### src/rtl/nx4_pkg.sv
// Shared types and defaults for the multiplexed LED row scheduler.
package nx4_pkg;

  localparam int unsigned DEF_NUM_ROWS   = 8;
  localparam int unsigned DEF_GS_CYCLES  = 4096;
  localparam int unsigned DEF_XLAT_WIDTH = 2;
  localparam int unsigned ROW_W          = 4;

  typedef logic [ROW_W-1:0] row_t;

  typedef enum logic [2:0] {
    ST_IDLE,
    ST_BLANK,
    ST_LATCH,
    ST_UNBLANK,
    ST_DISPLAY
  } state_t;

  function automatic row_t next_row(input row_t row, input int unsigned num_rows);
    return (32'(row) == num_rows - 32'd1) ? '0 : row + row_t'(1);
  endfunction

endpackage

### src/rtl/row_scheduler_if.sv
// Shifter handshake and LED driver signals of the row scheduler.
interface row_scheduler_if;
  import nx4_pkg::*;

  logic shift_start;
  row_t shift_row;
  logic shift_done;
  row_t row_sel;
  logic led_blank;
  logic led_xlat;
  logic led_gsclk;
  logic frame_start;
  logic led_xerr;
  row_t xerr_row;
  logic xerr_seen;

  modport master (
    output shift_start, shift_row, row_sel, led_blank, led_xlat, led_gsclk,
           frame_start, xerr_row, xerr_seen,
    input  shift_done, led_xerr
  );

  modport slave (
    input  shift_start, shift_row, row_sel, led_blank, led_xlat, led_gsclk,
           frame_start, xerr_row, xerr_seen,
    output shift_done, led_xerr
  );

endinterface

### src/rtl/gsclk_gen.sv
// Grayscale clock burst: after start, GS_CYCLES high pulses in 2*GS_CYCLES cycles.
module gsclk_gen #(
  parameter int unsigned GS_CYCLES = nx4_pkg::DEF_GS_CYCLES
) (
  input  logic clock,
  input  logic reset_n,
  input  logic start,
  output logic gsclk,
  output logic done
);

  localparam int unsigned     CNT_W = $clog2(GS_CYCLES) + 1;
  localparam logic [CNT_W-1:0] LAST = CNT_W'(GS_CYCLES);

  logic             running;
  logic             gs_q;
  logic [CNT_W-1:0] pulses;

  // done marks the final low phase so the caller leaves on the same edge
  assign done  = running && !gs_q && (pulses == LAST);
  assign gsclk = gs_q;

  always_ff @(posedge clock or negedge reset_n) begin
    if (!reset_n) begin
      running <= 1'b0;
      gs_q    <= 1'b0;
      pulses  <= '0;
    end else if (start) begin
      running <= 1'b1;
      gs_q    <= 1'b1;
      pulses  <= '0;
    end else if (done) begin
      running <= 1'b0;
      gs_q    <= 1'b0;
    end else if (running) begin
      gs_q <= !gs_q;
      if (gs_q) pulses <= pulses + CNT_W'(1);
    end
  end

endmodule

### src/rtl/row_scheduler.sv
// LED row scan sequencer: shift / blank / latch / display per row.
// Optional ROW_XERR_LATCH_EN records the row of the first driver error.
module row_scheduler import nx4_pkg::*; #(
  parameter int unsigned NUM_ROWS   = DEF_NUM_ROWS,
  parameter int unsigned GS_CYCLES  = DEF_GS_CYCLES,
  parameter int unsigned XLAT_WIDTH = DEF_XLAT_WIDTH
) (
  input logic             clock,
  input logic             reset_n,
  input logic             enable,
  row_scheduler_if.master bus
);

  localparam logic [3:0] XLAT_LAST = 4'(XLAT_WIDTH - 1);

  state_t     state, state_n;
  logic       done_flag;
  logic [3:0] latch_cnt;
  row_t       row_sel_q;
  row_t       shift_row_q;
  logic       shift_start_q;
  logic       gs_start;
  logic       gs_done;
  logic       gs_clk;

  gsclk_gen #(.GS_CYCLES(GS_CYCLES)) u_gsclk (
    .clock   (clock),
    .reset_n (reset_n),
    .start   (gs_start),
    .gsclk   (gs_clk),
    .done    (gs_done)
  );

  always_ff @(posedge clock or negedge reset_n) begin
    if (!reset_n) state <= ST_IDLE;
    else          state <= state_n;
  end

  always_comb begin
    state_n         = state;
    bus.led_blank   = 1'b1;
    bus.led_xlat    = 1'b0;
    bus.frame_start = 1'b0;
    gs_start        = 1'b0;
    case (state)
      ST_IDLE:    if (enable) state_n = ST_BLANK;
      ST_BLANK:   if (done_flag) state_n = ST_LATCH;
      ST_LATCH: begin
        bus.led_xlat = 1'b1;
        if (latch_cnt == XLAT_LAST) state_n = ST_UNBLANK;
      end
      ST_UNBLANK: begin
        bus.led_blank   = 1'b0;
        bus.frame_start = (row_sel_q == '0);
        gs_start        = 1'b1;
        state_n         = ST_DISPLAY;
      end
      ST_DISPLAY: begin
        bus.led_blank = 1'b0;
        if (gs_done) state_n = enable ? ST_BLANK : ST_IDLE;
      end
      default:    state_n = ST_IDLE;
    endcase
  end

  always_ff @(posedge clock or negedge reset_n) begin
    if (!reset_n) begin
      done_flag     <= 1'b0;
      latch_cnt     <= '0;
      row_sel_q     <= '0;
      shift_row_q   <= '0;
      shift_start_q <= 1'b0;
    end else begin
      shift_start_q <= 1'b0;
      if (state == ST_IDLE && enable) begin
        shift_start_q <= 1'b1;
        shift_row_q   <= '0;
      end
      if (state == ST_UNBLANK) begin
        shift_start_q <= 1'b1;
        shift_row_q   <= next_row(row_sel_q, NUM_ROWS);
      end
      // a fresh request from IDLE must not be satisfied by a stale completion
      if ((state == ST_BLANK && done_flag) || (state == ST_IDLE && enable))
        done_flag <= 1'b0;
      else if (bus.shift_done)
        done_flag <= 1'b1;
      if (state == ST_LATCH) begin
        latch_cnt <= latch_cnt + 4'd1;
        if (state_n == ST_UNBLANK) row_sel_q <= shift_row_q;
      end else begin
        latch_cnt <= '0;
      end
    end
  end

  assign bus.shift_start = shift_start_q;
  assign bus.shift_row   = shift_row_q;
  assign bus.row_sel     = row_sel_q;
  assign bus.led_gsclk   = gs_clk && (state == ST_DISPLAY);

`ifdef ROW_XERR_LATCH_EN
  logic [1:0] xerr_sync;
  logic       xerr_seen_q;
  row_t       xerr_row_q;

  always_ff @(posedge clock or negedge reset_n) begin
    if (!reset_n) begin
      xerr_sync   <= '1;
      xerr_seen_q <= 1'b0;
      xerr_row_q  <= '0;
    end else begin
      xerr_sync <= {xerr_sync[0], bus.led_xerr};
      if (state == ST_DISPLAY && !xerr_sync[1] && !xerr_seen_q) begin
        xerr_seen_q <= 1'b1;
        xerr_row_q  <= row_sel_q;
      end
    end
  end

  assign bus.xerr_seen = xerr_seen_q;
  assign bus.xerr_row  = xerr_row_q;
`else
  logic unused_xerr;
  assign unused_xerr   = bus.led_xerr;
  assign bus.xerr_seen = 1'b0;
  assign bus.xerr_row  = '0;
`endif

endmodule

### src/flat_wrapper.sv
// flat-port wrapper written by rule: the top's interface ports become plain ports
module row_scheduler_flat import nx4_pkg::*;
#(
  parameter int unsigned NUM_ROWS   = DEF_NUM_ROWS,
  parameter int unsigned GS_CYCLES  = DEF_GS_CYCLES,
  parameter int unsigned XLAT_WIDTH = DEF_XLAT_WIDTH
)
  (clock, reset_n, enable, bus_shift_start, bus_shift_row, bus_row_sel, bus_led_blank, bus_led_xlat, bus_led_gsclk, bus_frame_start, bus_xerr_row, bus_xerr_seen, bus_shift_done, bus_led_xerr);
  row_scheduler_if bus_i ();
  input logic clock;
  input logic reset_n;
  input logic enable;
  output wire logic [$bits(bus_i.shift_start)-1:0] bus_shift_start;
  output wire logic [$bits(bus_i.shift_row)-1:0] bus_shift_row;
  output wire logic [$bits(bus_i.row_sel)-1:0] bus_row_sel;
  output wire logic [$bits(bus_i.led_blank)-1:0] bus_led_blank;
  output wire logic [$bits(bus_i.led_xlat)-1:0] bus_led_xlat;
  output wire logic [$bits(bus_i.led_gsclk)-1:0] bus_led_gsclk;
  output wire logic [$bits(bus_i.frame_start)-1:0] bus_frame_start;
  output wire logic [$bits(bus_i.xerr_row)-1:0] bus_xerr_row;
  output wire logic [$bits(bus_i.xerr_seen)-1:0] bus_xerr_seen;
  input wire logic [$bits(bus_i.shift_done)-1:0] bus_shift_done;
  input wire logic [$bits(bus_i.led_xerr)-1:0] bus_led_xerr;
  assign bus_shift_start = bus_i.shift_start;
  assign bus_shift_row = bus_i.shift_row;
  assign bus_row_sel = bus_i.row_sel;
  assign bus_led_blank = bus_i.led_blank;
  assign bus_led_xlat = bus_i.led_xlat;
  assign bus_led_gsclk = bus_i.led_gsclk;
  assign bus_frame_start = bus_i.frame_start;
  assign bus_xerr_row = bus_i.xerr_row;
  assign bus_xerr_seen = bus_i.xerr_seen;
  assign bus_i.shift_done = bus_shift_done;
  assign bus_i.led_xerr = bus_led_xerr;
  row_scheduler #(.NUM_ROWS(NUM_ROWS), .GS_CYCLES(GS_CYCLES), .XLAT_WIDTH(XLAT_WIDTH)) u_core (.clock(clock), .reset_n(reset_n), .enable(enable), .bus(bus_i));
endmodule
### config.mk
export PLATFORM = ihp-sg13g2
export DESIGN_NAME = row_scheduler_flat
export DESIGN_NICKNAME = d
export VERILOG_FILES = /design/src/rtl/nx4_pkg.sv /design/src/rtl/row_scheduler_if.sv /design/src/rtl/gsclk_gen.sv /design/src/rtl/row_scheduler.sv /design/src/flat_wrapper.sv
export SDC_FILE = /design/constraint.sdc
export NUM_CORES = 1
export LEC_CHECK = 0
export BUFFER_PORTS_ARGS = -buffer_cell sg13g2_buf_4
export CORE_MARGIN = 25
export CORE_UTILIZATION = 40
export DETAILED_ROUTE_END_ITERATION = 6
export PLACE_DENSITY = 0.67
export SLEW_MARGIN = 20
export SYNTH_ARGS = -nofsm -noshare
export SYNTH_HDL_FRONTEND = slang
export SYNTH_SLANG_ARGS = --single-unit
### constraint.sdc
create_clock -name clock -period 2.16 [get_ports clock]
set_clock_uncertainty 0.05 [all_clocks]
set_input_delay 0.108 -clock clock [delete_from_list [all_inputs] [get_ports clock]]
set_output_delay 0.108 -clock clock [all_outputs]
set_load 0.02 [all_outputs]
==> qor.txt, run 1 <==
===============================================================================================
Final Max Tran Viols                                                                          0
CP Data Arrival Time                                                                    1.39 ns
Area of combinational cells with multiple inputs                                       1170 µm²
Root buffer selected by CTS                                                               buf_4
Register Area                                                                          1570 µm²
Clock network power share                                                                 0.159
Combined buffer and inverter count along the critical path                                    1
Total GRT Usage                                                                          0.0377
Clock tree from TritonCTS                                                                  done
Number of antenna-violating nets in the routed design                                         0
Initial antenna violation count                                                               0
Final design utilization                                                                  0.463
IR Drop Worst-Case VDD                                                                  4890 µV
Post-synthesis instance area                                                           2890 µm²
Number of antenna repair diodes                                                               0
Sequential fraction of the synthesis area                                                 0.543
R2R cell count                                                                                5
Timing-limited maximum frequency                                                        748 MHz
Worst slew slack as a fraction of its limit                                               0.885
Areal power density over the cells                                                   553 nW/µm²
Post-DP HPWL                                                                            3.55 mm
Via count of the first global-routing pass                                                 1192
Max capacitance violation total                                                               0
Max stage delay on crit path                                                            0.30 ns
Power spent charging and discharging nets                                                458 µW
Width of the die                                                                         135 µm
Count of cell types in the netlist                                                           27
Minimum clock period after layout                                                       1.34 ns
Residual overflow from global routing                                                         0
Post-CTS Setup Bufs                                                                           0
Clock tree sinks                                                                             32
CP delay by family, top                                                            simple AND/OR/NAND/NOR gates
Total count of hold-check failures in the final report                                        0
Routability cong.                                                                         0.521
Share of the clock period used by the worst path                                          0.619
TAP cells                                                                                     0
Internal                                                                                1340 µW
First-pass GRT wire length                                                              7.35 mm
Unrepaired setup endpoints after global routing                                           false
Kind of start point of the critical path                                               register
Number of top-level pins                                                                     23
Number of gates on the worst path with buffers counted                                        5
Initial core utilization                                                                  0.411
Relative area change from synthesis to final layout                                       12.6%
Most used DFF post-synth                                                               dfrbpq_1
Source of the worst register-to-register timing path                               u_core.u_gsclk.gsclk
Register-to-register setup slack                                                        0.82 ns
Length of the first detailed-routing pass in iterations                                       4
Pins over their fanout limit                                                                  0
Post-layout instance area                                                              3250 µm²
Type of element capturing the critical path                                            register
Class of the tightest hold or removal check                                         in -> async
Vertical extent of the die                                                               135 µm
Cell count after synthesis                                                                  163
Final setup violation count                                                                   0
Nets                                                                                        198
Measured slew at the worst slew-check pin                                              0.288 ns
Total wire length                                                                       4.58 mm
Max clock buf depth                                                                           2
Maximum fanout count along the critical path                                                  7
Count of buffers from port buffering                                                         16
Die Outline Area                                                                      18200 µm²
Pin count of the biggest net entering global routing                                          9
Number of H-tree levels                                                                       3
Fill cell count                                                                             417
Via-per-instance ratio                                                                     5.95
Synth Area per Inst                                                                    17.7 µm²
#FFs+latches synth                                                                           32
List of cells traversed by the critical path                                       nand4_1 -> buf_1 -> nor4_1 -> xnor2_1 -> nor2_1
Proportion of power drawn by combinational gates                                          0.230
Total clock buffers created by CTS                                                            9
LEAKAGE                                                                                0.250 µW
Setup TNS Final                                                                            0 ns
Result of the run                                                                  finished, final reports clean
Final routed wire length divided by cell count                                          24.0 µm
Number of gates resized after cts                                                             0
Area of the core                                                                       7030 µm²
Minimum hold slack                                                                    0.0259 ns
Placed Area                                                                            3110 µm²
Total number of vias                                                                       1136
Endpoint of the worst-slack reg-to-reg timing path                                 u_core.u_gsclk.pulses[12]
Clock input transition at the sequential cells of the worst setup and hold paths        0.04 ns
Fraction of power spent switching nets                                                    0.255
Share of power burned in registers                                                        0.610
Starting DRC count in detailed routing                                                       33
DRC violation count after routing                                                             0
Worst-Skew Late Latency                                                                 0.22 ns
Worst endpoint required time                                                            2.21 ns
Crit path kind                                                                       reg -> reg
FP Rows                                                                                      22
Slowest-stage cell, CP                                                                  nand4_1
Proportion of layout cells with a drive suffix above 1                                    0.152
Warning count from the yosys run                                                              1
===============================================================================================
==> metrics by stage <==
| step | instances | worst slack (ns) | total power, µW |
|---|---|---|---|
| after global placement | 181 | 0.877 | 1510 |
| after detailed placement | 181 | 0.833 | 1520 |
| after floorplan | 167 | 1.07 | 1390 |
| final | 191 | 0.823 | 1800 |
| after global routing | 191 | 0.715 | 1900 |
| after CTS | 191 | 0.817 | 1820 |
==> cell families (layout without fill, tap and decap cells) <==
kind of cell	Yosys count	count (layout)	synth area share
AOI/OAI and AO/OA	16	16	0.0515
xor gates and xnor gates	18	18	0.0905
buffers and inverters	18	42	0.0503
DFF	32	32	0.543
muxes	4	4	0.0251
and+or+nand+nor	74	74	0.237
other	1	5	0.00251
==> synth_stat cells, types with 2 or more instances <==
cell type,instances,share of area
nand3_1,7,0.022
nand4_1,3,0.011
nor4_2,4,0.030
nor2b_1,2,0.0063
or2_1,2,0.0063
mux2_1,4,0.025
dfrbpq_1,32,0.54
xor2_1,5,0.025
inv_1,8,0.015
o21ai_1,10,0.031
nand2b_1,3,0.0094
nor3_1,4,0.013
buf_2,3,0.0094
a21oi_1,5,0.016
nor2_1,26,0.065
nand2_1,12,0.030
nor4_1,3,0.011
and2_1,3,0.0094
buf_1,5,0.013
and3_1,3,0.013
xnor2_1,13,0.065
==> layout make-up <==
class,instances,area share
clock buffer,9,0.0402
inverter,8,0.0134
sequential,32,0.482
multi-input combinational,112,0.359
tie,5,0.0112
timing repair buffer,25,0.0943
==> flip-flops by register name, indices dropped and copies added (netlist names) <==
signal / count
u_core.latch_cnt: 4
u_core.done_flag: 1
u_core.bus.row_sel: 4
u_core.u_gsclk.pulses: 13
u_core.bus.shift_row: 4
u_core.u_gsclk.gsclk: 1
u_core.u_gsclk.running: 1
u_core.bus.shift_start: 1
u_core.state: 3
==> layer usage <==
| metal | global-route usage | routed length (µm) |
|---|---|---|
| Metal2 | 0.0895 | 2430 |
| Metal3 | 0.0642 | 2140 |
| Metal4 | 0 | 18 |
| Metal5 | 0 | 0 |
==> what timing repair did <==
item	in CTS	in global routing
endpoints found under the setup margin	0	0
hold endpoints to repair	1	0
hold buffers	1	0
==> how the worst max path moves through the flow <==
stage / start / to / slack (ns)
global route: u_core.u_gsclk.gsclk / u_core.u_gsclk.pulses[12] / 0.71
global placement: u_core.u_gsclk.gsclk / u_core.u_gsclk.pulses[12] / 0.88
CTS: u_core.u_gsclk.gsclk / u_core.u_gsclk.pulses[12] / 0.82
detailed placement: u_core.u_gsclk.gsclk / u_core.u_gsclk.pulses[12] / 0.83
finish: u_core.u_gsclk.gsclk / u_core.u_gsclk.pulses[12] / 0.82
floorplan: u_core.state[1] / bus_frame_start / 1.07
==> power groups by stage <==
stage,logic [µW],registers (µW),clock network [µW]
after floorplan,286,1100,0
after global placement,404,1100,0
after detailed placement,417,1110,0
after CTS,422,1100,295
after global routing,462,1120,318
final,414,1100,287
==> cells in the final DEF (no fill, tap or decap), drive strengths merged, types with 2 or more instances in the layout <==
master  instances
buf            33
dfrbpq         32
nor2           26
xnor2          13
nand2          12
o21ai          10
inv             8
nand3           7
nor4            7
xor2            5
a21oi           5
tielo           5
nor3            4
mux2            4
and2            3
and3            3
nand2b          3
nand4           3
nor2b           2
or2             2
Power figures use the tool's default switching activity.
==> run 2, diff against run 1 <==
PLACE_DENSITY = 0.69   (was 0.67)
clock period = 1.2 ns   (was 2.16 ns; I/O delays follow)
==> run 2 against run 1 <==
  * Critical path depth unchanged
  * Clock power up 77%
  * Global-route usage up 0.056 points
  * Worst hold slack better by 0.24 ns
  * Cell area up 3.9%
  * Setup slack worse by 0.74 ns
  * Power up 83%
  * Sequential cell count unchanged
  * Register-to-register slack worse by 0.70 ns
  * Wire length up 1.4%
  * Non-clock buffer count up 12
  * Critical path type is now reg -> out
  * Largest cell class unchanged
  * Largest power group unchanged
  * Highest routed layer unchanged
==> qor.txt, run 2 (synthesis gave the netlist of run 1 again) <==
===============================================================================================
Result of the run                                                                  finished, final reports clean
Minimum clock period after layout                                                       1.12 ns
Register-to-register setup slack                                                        0.12 ns
Areal power density over the cells                                                   972 nW/µm²
Detailed-routed wire length on Metal4                                                     61 µm
Type of element capturing the critical path                                         output port
Kind of start point of the critical path                                               register
Worst-Skew Late Latency                                                                 0.21 ns
Crit path kind                                                                       reg -> out
Share of the clock period used by the worst path                                          0.931
Length of the first detailed-routing pass in iterations                                       4
Proportion of layout cells with a drive suffix above 1                                    0.172
Pin count of the biggest net entering global routing                                          9
Number of instances on the worst hold path                                                    1
Highest-count cells in the layout ignoring fill and taps                           dfrbpq_1, nor2_1, buf_4
Pre-CTS setup slack                                                                    0.138 ns
Worst endpoint required time                                                            1.09 ns
Final cell count without fillers                                                            203
Worst slew slack as a fraction of its limit                                               0.915
Total wire length                                                                       4.65 mm
Max capacitance violation total                                                               0
Number of antenna-violating nets in the routed design                                         0
Number of top-level pins                                                                     23
Cell count after placement                                                                  188
Most common cell after layout, fill and taps aside                                     dfrbpq_1
WL Metal3                                                                               2.09 mm
Worst setup margin                                                                    0.0831 ns
Vertical extent of the die                                                               135 µm
First-pass GRT wire length                                                              7.75 mm
Residual overflow from global routing                                                         0
Class of the tightest hold or removal check                                          reg -> reg
Post-route total power                                                                  3290 µW
Source of the worst register-to-register timing path                               u_core.u_gsclk.pulses[0]
Flip-flop count of the largest register after layout                                         13
Hold Crit Endpoint                                                                 u_core.latch_cnt[0]
Nets                                                                                        210
Area of the core                                                                       7030 µm²
DRC violation count after routing                                                             0
Largest Register                                                                   u_core.u_gsclk.pulses
Global-route Metal2 utilization                                                          0.0941
Final routed wire length divided by cell count                                          22.9 µm
Root buffer selected by CTS                                                               buf_4
Starting DRC count in detailed routing                                                       76
Grt Metal3 use                                                                           0.0626
IR Drop Worst-Case VDD                                                                  5030 µV
Total number of vias                                                                       1172
Width of the die                                                                         135 µm
Timing-limited maximum frequency                                                        895 MHz
Hold Crit Start                                                                    u_core.latch_cnt[0]
R2R cell count                                                                                6
Area of combinational cells with multiple inputs                                       1180 µm²
FP Rows                                                                                      22
Max clock buf depth                                                                           2
Metal2 wire length                                                                      2.50 mm
Final setup violation count                                                                   0
TAP cells                                                                                     0
CP Data Arrival Time                                                                    1.01 ns
Setup TNS Final                                                                            0 ns
Via count of the first global-routing pass                                                 1280
Clock tree from TritonCTS                                                                  done
Post-DP HPWL                                                                            3.63 mm
Fill cell count                                                                             416
Measured slew at the worst slew-check pin                                              0.214 ns
Die Outline Area                                                                      18200 µm²
Number of H-tree levels                                                                       3
Total count of hold-check failures in the final report                                        0
Count of buffers from port buffering                                                         16
Initial antenna violation count                                                               0
GR Util Metal4                                                                                0
Total clock buffers created by CTS                                                            9
Number of antenna repair diodes                                                               0
Routing layer with the top usage in global route                                         Metal2
Initial core utilization                                                                  0.411
LEAKAGE                                                                                0.244 µW
Pins over their fanout limit                                                                  0
Maximum fanout count along the critical path                                                  6
Total GRT Usage                                                                          0.0383
Relative area change from synthesis to final layout                                       17.0%
Clock input transition at the sequential cells of the worst setup and hold paths        0.04 ns
Routability cong.                                                                         0.521
Final Max Tran Viols                                                                          0
Endpoint of the worst-slack reg-to-reg timing path                                 u_core.u_gsclk.pulses[7]
Register Area                                                                          1570 µm²
Clock tree sinks                                                                             32
Via-per-instance ratio                                                                     5.77
===============================================================================================
[run 2: cell count changes in the layout (fill, tap and decap cells not counted), sizes merged]
cell / before / now
dlygate4sd3: 1 / 3
buf: 33 / 43
[run 2: layout make-up]
class                   count  area share
clock buffers               9      0.0386
flip-flops and latches     32       0.464
multi-input cells         112       0.351
tie cells                   5      0.0107
inverters                   8      0.0129
repair buffers             37       0.123
[run 2: worst max-delay path by stage]
stage | slack, ns | cells past startpoint | startpoint | to
after floorplan | 0.16 | 5 | u_core.state[1] | bus_frame_start
after global placement | 0.15 | 5 | u_core.state[1] | bus_frame_start
after detailed placement | 0.14 | 5 | u_core.state[1] | bus_frame_start
after CTS | 0.02 | 5 | u_core.state[1] | bus_frame_start
after global routing | -0.004 | 5 | u_core.state[1] | bus_frame_start
final | 0.08 | 5 | u_core.state[1] | bus_frame_start
[run 2: stage by stage]
stage	hold WS, ns	util	cell area (µm²)
floorplan	0.107	-	2920
detailed placement	0.187	0.450	3160
global placement	0.189	0.450	3160
global route	0.292	0.481	3380
finish	0.269	0.481	3380
CTS	0.269	0.478	3350
[run 2: per-layer routing]
metal	vias to the layer above	share of wire
Metal5	-	0
Metal2	509	0.54
Metal1	646	-
Metal3	17	0.45
Metal4	0	0.013
[run 2: timing repair]
action                                 4_1_cts  5_1_grt
hold buffers                                 3        0
endpoints found under the hold margin        4        0
setup endpoints to repair                    1        1
setup buffers                                1        2
resized for setup                            3        1
[run 2: worst max-delay path: stages (launching register included)]
cell and delay, ns:
dfrbpq_2 0.21, nor2b_2 0.12, and2_2 0.14, nand2b_1 0.09, nor4_2 0.10, buf_4 0.14
[run 2: power by group]
| group | switching (µW) | internal (µW) |
|---|---|---|
| sequential | 171 | 1810 |
| combinational | 429 | 373 |
| clock | 234 | 273 |
